**src/rtl/link_tx_sched.sv**
```systemverilog
// SATA TX dword scheduler: picks ALIGN, transport data or the requested primitive
// for each PHY slot, with CONT suppression of repeated primitives.
module link_tx_sched #(
    parameter int unsigned ALIGN_PERIOD = 256,
    parameter logic [31:0] LFSR_SEED    = 32'hFFFFFFFF
) (
    input  logic        clk,
    input  logic        rst,
    input  logic        phy_ready,
    input  logic [3:0]  prim_sel,
    input  logic        send_data,
    input  logic [31:0] data_in,
    input  logic        data_val_in,
    output logic        data_strobe_out,
    output logic [31:0] phy_data,
    output logic [3:0]  phy_charisk,
    output logic        align_slot,
    output logic        cont_active
);

    localparam int unsigned SLOT_W = $clog2(ALIGN_PERIOD);
    localparam int unsigned PRIM_W = 4;
    localparam int unsigned DW     = 32;

    localparam logic [DW-1:0] ALIGN_W   = 32'h7B4A4ABC;
    localparam logic [DW-1:0] CONT_W    = 32'h9999AA7C;
    localparam logic [DW-1:0] LFSR_MASK = 32'h80200003;
    localparam logic [3:0]    K_PRIM    = 4'b0001;
    localparam logic [3:0]    K_DATA    = 4'b0000;

    localparam logic [PRIM_W-1:0] P_SYNC = 4'd0;
    localparam logic [PRIM_W-1:0] P_HOLD = 4'd1;
    localparam logic [PRIM_W-1:0] P_SOF  = 4'd8;
    localparam logic [PRIM_W-1:0] P_EOF  = 4'd9;
    localparam logic [PRIM_W-1:0] P_DMAT = 4'd11;
    localparam logic [PRIM_W-1:0] P_NONE = 4'd15;

    // Repetition state of the current primitive run
    typedef enum logic [1:0] {
        REP_IDLE = 2'd0,
        REP_ONE  = 2'd1,
        REP_TWO  = 2'd2,
        REP_JUNK = 2'd3
    } rep_e;

    rep_e              rep_q, rep_n;
    logic [SLOT_W-1:0] slot_q, slot_n;
    logic [PRIM_W-1:0] last_q, last_n;
    logic [DW-1:0]     lfsr_q, lfsr_n;
    logic [DW-1:0]     data_n;
    logic [3:0]        k_n;
    logic              cont_n;
    logic [PRIM_W-1:0] eff_prim;

    function automatic logic [DW-1:0] prim_word(input logic [PRIM_W-1:0] p);
        case (p)
            4'd1:    prim_word = 32'hD5D5AA7C;
            4'd2:    prim_word = 32'h9595AA7C;
            4'd3:    prim_word = 32'h4A4A957C;
            4'd4:    prim_word = 32'h5555B57C;
            4'd5:    prim_word = 32'h3535B57C;
            4'd6:    prim_word = 32'h5656B57C;
            4'd7:    prim_word = 32'h5757B57C;
            4'd8:    prim_word = 32'h3737B57C;
            4'd9:    prim_word = 32'hD5D5B57C;
            4'd10:   prim_word = 32'h5858B57C;
            4'd11:   prim_word = 32'h3636B57C;
            default: prim_word = 32'hB5B5957C;
        endcase
    endfunction

    always_ff @(posedge clk or posedge rst) begin
        if (rst) begin
            rep_q       <= REP_IDLE;
            slot_q      <= '0;
            last_q      <= P_NONE;
            lfsr_q      <= LFSR_SEED;
            phy_data    <= ALIGN_W;
            phy_charisk <= K_PRIM;
            cont_active <= 1'b0;
        end else begin
            rep_q       <= rep_n;
            slot_q      <= slot_n;
            last_q      <= last_n;
            lfsr_q      <= lfsr_n;
            phy_data    <= data_n;
            phy_charisk <= k_n;
            cont_active <= cont_n;
        end
    end

    always_comb begin
        rep_n           = rep_q;
        slot_n          = slot_q;
        last_n          = last_q;
        lfsr_n          = lfsr_q;
        data_n          = ALIGN_W;
        k_n             = K_PRIM;
        cont_n          = 1'b0;
        data_strobe_out = 1'b0;
        align_slot      = phy_ready && (slot_q < SLOT_W'(2));
        eff_prim        = send_data ? P_HOLD :
                          ((prim_sel > 4'd11) ? P_SYNC : prim_sel);

        if (!phy_ready || align_slot) begin
            slot_n = phy_ready ? slot_q + SLOT_W'(1) : '0;
            rep_n  = REP_IDLE;
            last_n = P_NONE;
        end else begin
            slot_n = slot_q + SLOT_W'(1);
            if (send_data && data_val_in) begin
                data_strobe_out = 1'b1;
                data_n          = data_in;
                k_n             = K_DATA;
                rep_n           = REP_IDLE;
                last_n          = P_NONE;
            end else if (eff_prim == P_SOF || eff_prim == P_EOF || eff_prim == P_DMAT) begin
                data_n = prim_word(eff_prim);
                rep_n  = REP_IDLE;
                last_n = P_NONE;
            end else if (eff_prim != last_q || rep_q == REP_IDLE) begin
                data_n = prim_word(eff_prim);
                rep_n  = REP_ONE;
                last_n = eff_prim;
            end else begin
                case (rep_q)
                    REP_ONE: begin
                        data_n = prim_word(eff_prim);
                        rep_n  = REP_TWO;
                    end
                    REP_TWO: begin
                        data_n = CONT_W;
                        cont_n = 1'b1;
                        rep_n  = REP_JUNK;
                    end
                    default: begin
                        // Junk fills the suppressed run; generator steps only here
                        data_n = lfsr_q;
                        k_n    = K_DATA;
                        cont_n = 1'b1;
                        lfsr_n = {1'b0, lfsr_q[DW-1:1]} ^ (lfsr_q[0] ? LFSR_MASK : '0);
                    end
                endcase
            end
        end
    end

endmodule

```
**config.mk**
```make
export PLATFORM = ihp-sg13g2
export DESIGN_NAME = link_tx_sched
export DESIGN_NICKNAME = d
export VERILOG_FILES = /design/src/rtl/link_tx_sched.sv
export SDC_FILE = /design/constraint.sdc
export NUM_CORES = 1
export LEC_CHECK = 0
export BUFFER_PORTS_ARGS = -buffer_cell sg13g2_buf_2
export CAP_MARGIN = 20
export CORE_UTILIZATION = 58
export DETAILED_ROUTE_END_ITERATION = 10
export PLACE_DENSITY = 0.82
export SLEW_MARGIN = 20
export SYNTH_ARGS = -nofsm -noshare
export SYNTH_HDL_FRONTEND = slang
export SYNTH_SLANG_ARGS = --single-unit
```
**constraint.sdc**
```tcl
create_clock -name clk -period 3.6 [get_ports clk]
set_clock_uncertainty 0.2 [all_clocks]
set_input_delay 0.36 -clock clk [delete_from_list [all_inputs] [get_ports clk]]
set_output_delay 0.36 -clock clk [all_outputs]
set_load 0.02 [all_outputs]
```
==> results of run 1 <==
[routing by layer]
metal | global-route usage | share of wire | wire, um | vias to the layer above
Metal5 | 0 | 0 | 0 | -
Metal1 | - | - | - | 1673
Metal2 | 0.236 | 0.54 | 7650 | 1496
Metal3 | 0.124 | 0.42 | 5830 | 96
Metal4 | 0.00233 | 0.040 | 562 | 0
[cells in the final DEF, fill, tap and decap left out, types with 7 or more instances in the layout]
master	instances
buf_8	16
dfrbpq_1	80
a21oi_1	21
xor2_1	8
buf_1	40
nand2_1	35
nor2b_1	7
nand2b_1	12
dlygate4sd3_1	12
mux2_1	27
nor2_1	31
nand3_1	25
o21ai_1	26
nand4_1	12
buf_2	76
inv_1	31
or2_1	11
a21o_1	11
[per-stage QoR]
step	worst slack (ns)	cell area, um^2	std cells
2_1_floorplan	1.44	7370	408
3_3_place_gp	1.34	7880	498
3_5_place_dp	1.24	7880	498
4_1_cts	1.44	8360	520
5_1_grt	1.30	8470	527
6_report	1.48	8470	527
[cell families after synthesis]
logic type,synth area share
and+or+nand+nor,0.191
DFF,0.533
AOI/OAI and AO/OA,0.0942
buffers and inverters,0.0863
muxes,0.0693
xor gates and xnor gates,0.0257
other,0.000987
[where the power goes]
group / switching [W] / total [W] / internal (W)
Sequential: 0.00000611 / 0.00124 / 0.00124
Clock: 0.000216 / 0.000550 / 0.000335
Combinational: 0.0000818 / 0.000137 / 0.0000552
[state kept, by name (all words and copies together) (netlist names)]
signal,cells
last_q,4
phy_charisk,1
phy_data,32
rep_q,2
lfsr_q,32
cont_active,1
slot_q,8
[timing repair]
item                      CTS  global route
hold endpoints to repair    5             7
hold buffers                5             7
setup buffers               0             0
[Yosys cell counts (all sizes together)]
master / n
nor2b: 8
or4: 1
nand2: 35
nor3: 4
mux2: 28
dfrbpq: 80
or2: 11
nand3: 25
nand3b: 5
a21o: 11
nor2: 33
a21oi: 21
nand4: 12
inv: 31
xnor2: 5
a221oi: 5
nand2b: 12
and4: 1
and2: 6
o21ai: 26
xor2: 8
and3: 3
nor4: 1
or3: 2
buf: 26
tielo: 1
a22oi: 5
[final timing paths]
| path | from | to | slack (ns) | cells after the start |
|---|---|---|---|---|
| max | slot_q[4]$_DFF_PP0_ | data_strobe_out | 1.48 | 5 |
| min | data_in[13] | phy_data[13]$_DFF_PP0_ | 0.02 | 2 |
| max reg2reg | slot_q[4]$_DFF_PP0_ | phy_data[25]$_DFF_PP1_ | 1.67 | 8 |
| min reg2reg | slot_q[0]$_DFF_PP0_ | slot_q[0]$_DFF_PP0_ | 0.10 | 1 |
| max in group asynchronous | rst | cont_active$_DFF_PP0_ | 2.34 | 5 |
| min in group asynchronous | rst | phy_data[4]$_DFF_PP1_ | 0.10 | 2 |
[final cells by class]
class	count	area [um^2]
flip-flops and latches	80	3920
repair buffers	128	1180
tie cells	3	21.8
clock buffers	17	392
fillers	564	3840
inverters	31	169
multi-input cells	268	2790
==> run metrics, run 1 <==
Buf/Inv on CP=2; # setup viols final=0; CTS tree=done; RSZ-0062 raised after global routing=no; Synth top area share=0.533; Max Slew Vio Count=0; Final nets=570; WL/cell=26.6 um; failing checks=max-fanout violations; Initial Util=0.597; clock sink count=80; via/cell ratio=6.20; Crit Path Max Fanout=7; max incr delay on CP=0.24 ns; row cnt=29; synthesized area per cell=18.1 um^2; Tmin final=2.12 ns; Core Area=12300 um^2; num ports=80; Yosys Warn Count=1; post-CTS resize count=0; DRC=0; number of diodes=0; post-route ant nets=0; final worst path period share=0.589; Yosys top cell by area=dfrbpq_1; setup TNS=0 ns; final WL=14.0 mm; Worst setup SP type=register; chip width=148 um; CTS Buffer Depth=2; global-route wire length before repair=21.2 mm; Max rail drop VDD=2.39 mV; critical path endpoint category=output port; Clk Latency, worst-skew pair=0.34 ns; Netlist Area Pre-Place=~7400 um^2; register area share after synthesis=0.533; Synth cell types=35; WP data arrival=1.56 ns; CTS H-tree lvls=4; Tot GR Track Use=0.0872; share of cells above drive strength 1=0.186; f_max=471 MHz; hpwl dp=10.8 mm; cell family with most CP delay=simple AND/OR/NAND/NOR gates; relative slew slack=0.840; largest cells by area after synthesis=dfrbpq_1, mux2_1, nand2_1; clk root buf=buf_4; max-fanout violation count=1; FF+latch count, synth=80; vias in the first global route=3204; largest net degree at the start of global routing=17; routed via count=roughly 3300; gpl congestion=0.494; WS Path Type=register to output port; GRT Residual Overflow=0; CP cell instances=nor4_1 > a21oi_1 > nand2b_1 > inv_1 > buf_2; cts bufs inserted=17; Crit-path slowest cell=nor4_1; endpoints failing hold=0; max-cap violations=0; Final Total Pwr=0.00193 W; die area=21800 um^2; Port Buf Inserts=76; Least-Margin Pin Slew=about 0.40 ns; Worst-path clk slew=0.03 ns; Iter 0 DRT Violations=270; initial antenna violation count=0; die height=148 um; Lkg Pwr=296 nW; Worst Path Required=3.04 ns; status=complete, but fails checks; Gate Count Post-Synth=a little over 400; synth-to-layout area growth=15.2%; tap cells=0; Min Hold Slack=~0.020 ns; Pre-Repair DR Iteration Count=4; worst hold path type=primary input to register; final core occ=0.688; pwr dens=228 nW/um^2
Power figures use the tool's default switching activity.
==> run 2: changes to the inputs <==
--- a/config.mk
+++ b/config.mk
@@ -7,9 +7,9 @@
 export LEC_CHECK = 0
 export BUFFER_PORTS_ARGS = -buffer_cell sg13g2_buf_2
 export CAP_MARGIN = 20
-export CORE_UTILIZATION = 58
+export CORE_UTILIZATION = 56
 export DETAILED_ROUTE_END_ITERATION = 10
-export PLACE_DENSITY = 0.82
+export PLACE_DENSITY = 0.8
 export SLEW_MARGIN = 20
 export SYNTH_ARGS = -nofsm -noshare
 export SYNTH_HDL_FRONTEND = slang
==> constraint.sdc (replaced) <==
create_clock -name clk -period 2.1 [get_ports clk]
set_clock_uncertainty 0.2 [all_clocks]
set_input_delay 0.21 -clock clk [delete_from_list [all_inputs] [get_ports clk]]
set_output_delay 0.21 -clock clk [all_outputs]
set_load 0.02 [all_outputs]
==> run metrics, run 2 (synthesized netlist as in run 1, its figures left out) <==
status=complete, but fails checks; failing checks=max-fanout violations; routed via count=3362; WP data arrival=between 2 and 2.5 ns; worst hold path type=primary input to register; Tot GR Track Use=0.0902; critical path endpoint category=register; vias in the first global route=approximately 3500; Hold Crit Start=prim_sel[1]; tap cells=0; dpl cells=roughly 500; Crit Path Max Fanout=7; most frequent cells in the layout=buf_2, dfrbpq_1, buf_1, dlygate4sd3_1, nand2_1; Port Buf Inserts=76; die area=22400 um^2; Tmin final=between 2 and 2.5 ns; DRC=0; clock group share of total power=0.282; cts bufs inserted=17; hold endpoint=last_q[1]$_DFFE_PP1P_; Max rail drop VDD=4.41 mV; Int Power=0.00281 W; Iter 0 DRT Violations=229; Reg2Reg Depth=7; endpoints failing hold=0; Sw Share=0.157; GRT Residual Overflow=0; final worst path period share=0.956; number of diodes=0; Worst setup SP type=primary input; Max Slew Vio Count=0; num ports=80; Initial Util=0.587; commonest non-fill, non-tap cell in the layout=buf_2; pwr dens=373 nW/um^2; CTS Buffer Depth=2; WL/cell=25.5 um; max-fanout violation count=1; clk root buf=buf_4; initial antenna violation count=0; global-route wire length before repair=roughly 22 mm; setup TNS=0 ns; Final Total Pwr=around 0.0033 W; Worst-path clk slew=approximately 0.03 ns; via/cell ratio=6.01; reg2reg setup slack=0.29 ns; RSZ-0062 raised after global routing=no; WS Path Type=primary input to register; final WL=14.3 mm; worst r2r src=slot_q[4]$_DFF_PP0_; Core Area=12500 um^2; Combinational Power Share=0.081; row cnt=29; Largest regs=lfsr_q: 32 flops, phy_data: 32 flops, slot_q: 8 flops; reg2reg end=phy_data[5]$_DFF_PP1_; post-route ant nets=0; final core occ=0.714; Min Hold Slack=0.0394 ns; max-cap violations=0; Worst Path Required=2.11 ns; Least-Margin Pin Slew=0.381 ns; die height=150 um; fin cells=559; chip width=between 100 and 150 um; Lkg Pwr=294 nW; sequential share of power=0.638; share of cells above drive strength 1=0.186; hpwl dp=around 11 mm; Hold Path Cell Cnt=4; clock sink count=80; gpl congestion=0.498; sw power=0.000524 W; f_max=498 MHz; synth-to-layout area growth=21.6%; # setup viols final=0; Pre-Repair DR Iteration Count=4; CTS tree=done; Final nets=~600; CTS H-tree lvls=4; Clk Latency, worst-skew pair=0.33 ns; relative slew slack=0.848; largest net degree at the start of global routing=17
==> run 2: cell type report <==
class	instances	area, um^2
flip-flops and latches	80	3920
fillers	527	3580
multi-input cells	268	2790
repair buffers	160	1650
clock buffers	17	392
inverters	31	169
tie cells	3	21.8
==> run 2: how the worst max path moves through the flow <==
stage / from / endpoint / slack [ns] / depth (start not counted)
after floorplan: rst / cont_active$_DFF_PP0_ / 0.09 / 1
after global placement: prim_sel[2] / lfsr_q[25]$_DFFE_PP1P_ / 0.23 / 9
after detailed placement: prim_sel[3] / phy_data[10]$_DFF_PP0_ / 0.19 / 10
after CTS: prim_sel[3] / phy_data[10]$_DFF_PP0_ / 0.13 / 11
after global routing: prim_sel[2] / phy_data[10]$_DFF_PP0_ / 0.003 / 11
final: prim_sel[3] / lfsr_q[0]$_DFFE_PP1P_ / 0.09 / 12
==> run 2: what timing repair did <==
action | 4_1_cts | 5_1_grt
setup buffers | 0 | 1
hold buffers | 37 | 0
setup endpoints to repair | 0 | 7
gates resized for setup | 0 | 1
hold endpoints to repair | 44 | 0
==> run 2: per-stage QoR <==
stage / setup WS, ns / instance area, um^2
floorplan: 0.0942 / 7370
detailed placement: 0.189 / 7940
global route: 0.00252 / 8940
global placement: 0.230 / 7940
CTS: 0.132 / 8930
finish: 0.0929 / 8940
==> run 2: critical path, cell delays in order <==
cell and delay, ns:
dlygate4sd3_1 0.35, buf_2 0.11, buf_2 0.11, and2_2 0.14
o21ai_1 0.08, a221oi_1 0.21, buf_1 0.13, nand4_1 0.14
buf_2 0.17, buf_1 0.17, nor2_2 0.09, xor2_1 0.11
==> run 2: power groups by stage <==
stage | sequential [W] | combinational [W] | clock, W
floorplan | 0.00216 | 0.000129 | 0
global placement | 0.00215 | 0.000216 | 0
detailed placement | 0.00215 | 0.000220 | 0
CTS | 0.00213 | 0.000263 | 0.000956
global route | 0.00213 | 0.000293 | 0.00101
finish | 0.00213 | 0.000269 | 0.000940
==> run 2: layer usage <==
metal	GRT usage	routed length, um
Metal4	0.00185	586
Metal5	0	0
Metal2	0.239	7720
Metal3	0.132	5960
==> run 3: changes to the inputs <==
--- a/config.mk
+++ b/config.mk
@@ -7,9 +7,10 @@
 export LEC_CHECK = 0
 export BUFFER_PORTS_ARGS = -buffer_cell sg13g2_buf_2
 export CAP_MARGIN = 20
+export CORE_ASPECT_RATIO = 2
 export CORE_UTILIZATION = 56
 export DETAILED_ROUTE_END_ITERATION = 10
-export PLACE_DENSITY = 0.8
+export PLACE_DENSITY = 0.82
 export SLEW_MARGIN = 20
 export SYNTH_ARGS = -nofsm -noshare
 export SYNTH_HDL_FRONTEND = slang
==> run metrics, run 3 (synthesized netlist as in run 1, its figures left out) <==
routed via count=3650; die height=197 um; sequential share of power=0.529; number of diodes=0; clk root buf=buf_8; worst r2r src=last_q[3]$_DFFE_PP1P_; via/cell ratio=6.58; Min Hold Slack=0.0169 ns; Sw Share=0.163; initial antenna violation count=0; Tot GR Track Use=0.103; global-route wire length before repair=25.7 mm; post-route ant nets=0; sw power=0.000657 W; setup ws final=around 0.17 ns; reg2reg end=phy_data[16]$_DFF_PP0_; relative slew slack=0.886; Crit Path Max Fanout=7; Int Power=0.00338 W; max-cap violations=0; Combinational Power Share=0.067; WS Path Type=register to register; share of cells above drive strength 1=0.187; num ports=80; fillers=518; synth-to-layout area growth=26.1%; clock sink count=80; commonest non-fill, non-tap cell in the layout=dfrbpq_1; wire length on Metal2=9.35 mm; die area=22900 um^2; CTS H-tree lvls=4; GRT Residual Overflow=0; Least-Margin Pin Slew=0.286 ns; Port Buf Inserts=76; setup TNS=0 ns; Max rail drop VDD=4.96 mV; hpwl dp=11.7 mm; Worst setup SP type=register; Final nets=598; Placed Instance Area=7960 um^2; final worst path period share=0.921; Tmin final=roughly 1.9 ns; CTS tree=done; cts bufs inserted=17; DR WL Metal3=5.37 mm; max-fanout violation count=1; reg2reg setup slack=0.17 ns; WL/cell=29.8 um; DRC=0; Pre-Repair DR Iteration Count=5; critical path endpoint category=register; gpl congestion=0.530; most frequent cells in the layout=dfrbpq_1, buf_2, buf_1, nand2_1, dlygate4sd3_1; worst setup path start=last_q[3]$_DFFE_PP1P_; Reg2Reg Depth=8; Worst-path clk slew=0.03 ns; final WL=16.5 mm; DR top layer=Metal5; largest net degree at the start of global routing=17; Core Area=between 10000 and 15000 um^2; failing checks=max-fanout violations; post-CTS resize count=0; f_max=517 MHz; CTS Buffer Depth=2; Iter 0 DRT Violations=340; vias in the first global route=3586; Clk Latency, worst-skew pair=just under 0.3 ns; CP endpoint=phy_data[16]$_DFF_PP0_; Setup WS pre-CTS=0.190 ns; chip width=116 um; Worst Path Required=2.07 ns; Final Total Pwr=0.00404 W; Initial Util=0.575; Largest regs=lfsr_q: 32 flops, phy_data: 32 flops, slot_q: 8 flops; setup bufs post-CTS=0; endpoints failing hold=0; WP data arrival=1.90 ns; tap cells=0; worst hold path type=primary input to register; pwr dens=about 440 nW/um^2; Final Cell Area=9280 um^2; clock group share of total power=0.405; row cnt=42; Max Slew Vio Count=0; RSZ-0062 raised after global routing=no; status=complete, but fails checks; # setup viols final=0; Metal4 Wirelength=about 1.8 mm; Lkg Pwr=a little over 300 nW
run 3: changes by cell type in the layout (fill, tap and decap cells not counted):
| cell | delta |
|---|---|
| buf_2 | -3 |
| buf_8 | -14 |
| buf_4 | +1 |
| dlygate4sd3_1 | -2 |
| buf_1 | -2 |
| buf_16 | +16 |
run 3: final cells by class:
class	instances	area, um^2	share of cell area
flip-flops and latches	80	3920	0.422
tie cells	3	21.8	0.00235
repair buffers	156	1620	0.175
multi-input cells	268	2790	0.301
clock buffers	17	749	0.0808
inverters	31	169	0.0182
run 3: what timing repair did:
action                                  in CTS  in global routing
endpoints found under the hold margin       40                  0
endpoints found under the setup margin       0                  0
hold buffers                                35                  0
run 3: how the worst min path moves through the flow:
stage	startpoint	to	slack, ns	depth (start not counted)
finish	prim_sel[0]	last_q[0]$_DFFE_PP1P_	0.02	4
detailed placement	slot_q[0]$_DFF_PP0_	slot_q[0]$_DFF_PP0_	0.08	1
floorplan	slot_q[0]$_DFF_PP0_	slot_q[0]$_DFF_PP0_	0.06	1
CTS	prim_sel[0]	last_q[0]$_DFFE_PP1P_	0.007	4
global route	prim_sel[0]	last_q[0]$_DFFE_PP1P_	0.03	4
global placement	slot_q[0]$_DFF_PP0_	slot_q[0]$_DFF_PP0_	0.08	1
run 3: critical path, cell delays in order, from the launching register on:
cell and delay, ns:
dfrbpq_1 0.19, nor2b_1 0.12, a22oi_1 0.10, o21ai_1 0.20, buf_1 0.18, nand3_1 0.19
a21oi_1 0.16, a21oi_1 0.09, dlygate4sd3_1 0.39
run 3: routing by layer:
metal | GRT usage | up-vias
Metal1 | - | 1733
Metal2 | 0.312 | 1672
Metal3 | 0.114 | 232
Metal4 | 0.0149 | 13
Metal5 | 0 | -
run 3: through the flow:
| stage | utilization | cells |
|---|---|---|
| after floorplan | - | 408 |
| after global placement | 0.621 | 503 |
| after detailed placement | 0.621 | 503 |
| after CTS | 0.725 | 555 |
| after global routing | 0.725 | 555 |
| final | 0.725 | 555 |
run 3: power groups by stage:
stage / Clock [W] / Combinational, W / Sequential, W
floorplan: 0 / 0.000129 / 0.00216
global placement: 0 / 0.000216 / 0.00215
detailed placement: 0 / 0.000221 / 0.00215
CTS: 0.00163 / 0.000264 / 0.00213
global route: 0.00171 / 0.000291 / 0.00214
finish: 0.00163 / 0.000269 / 0.00213
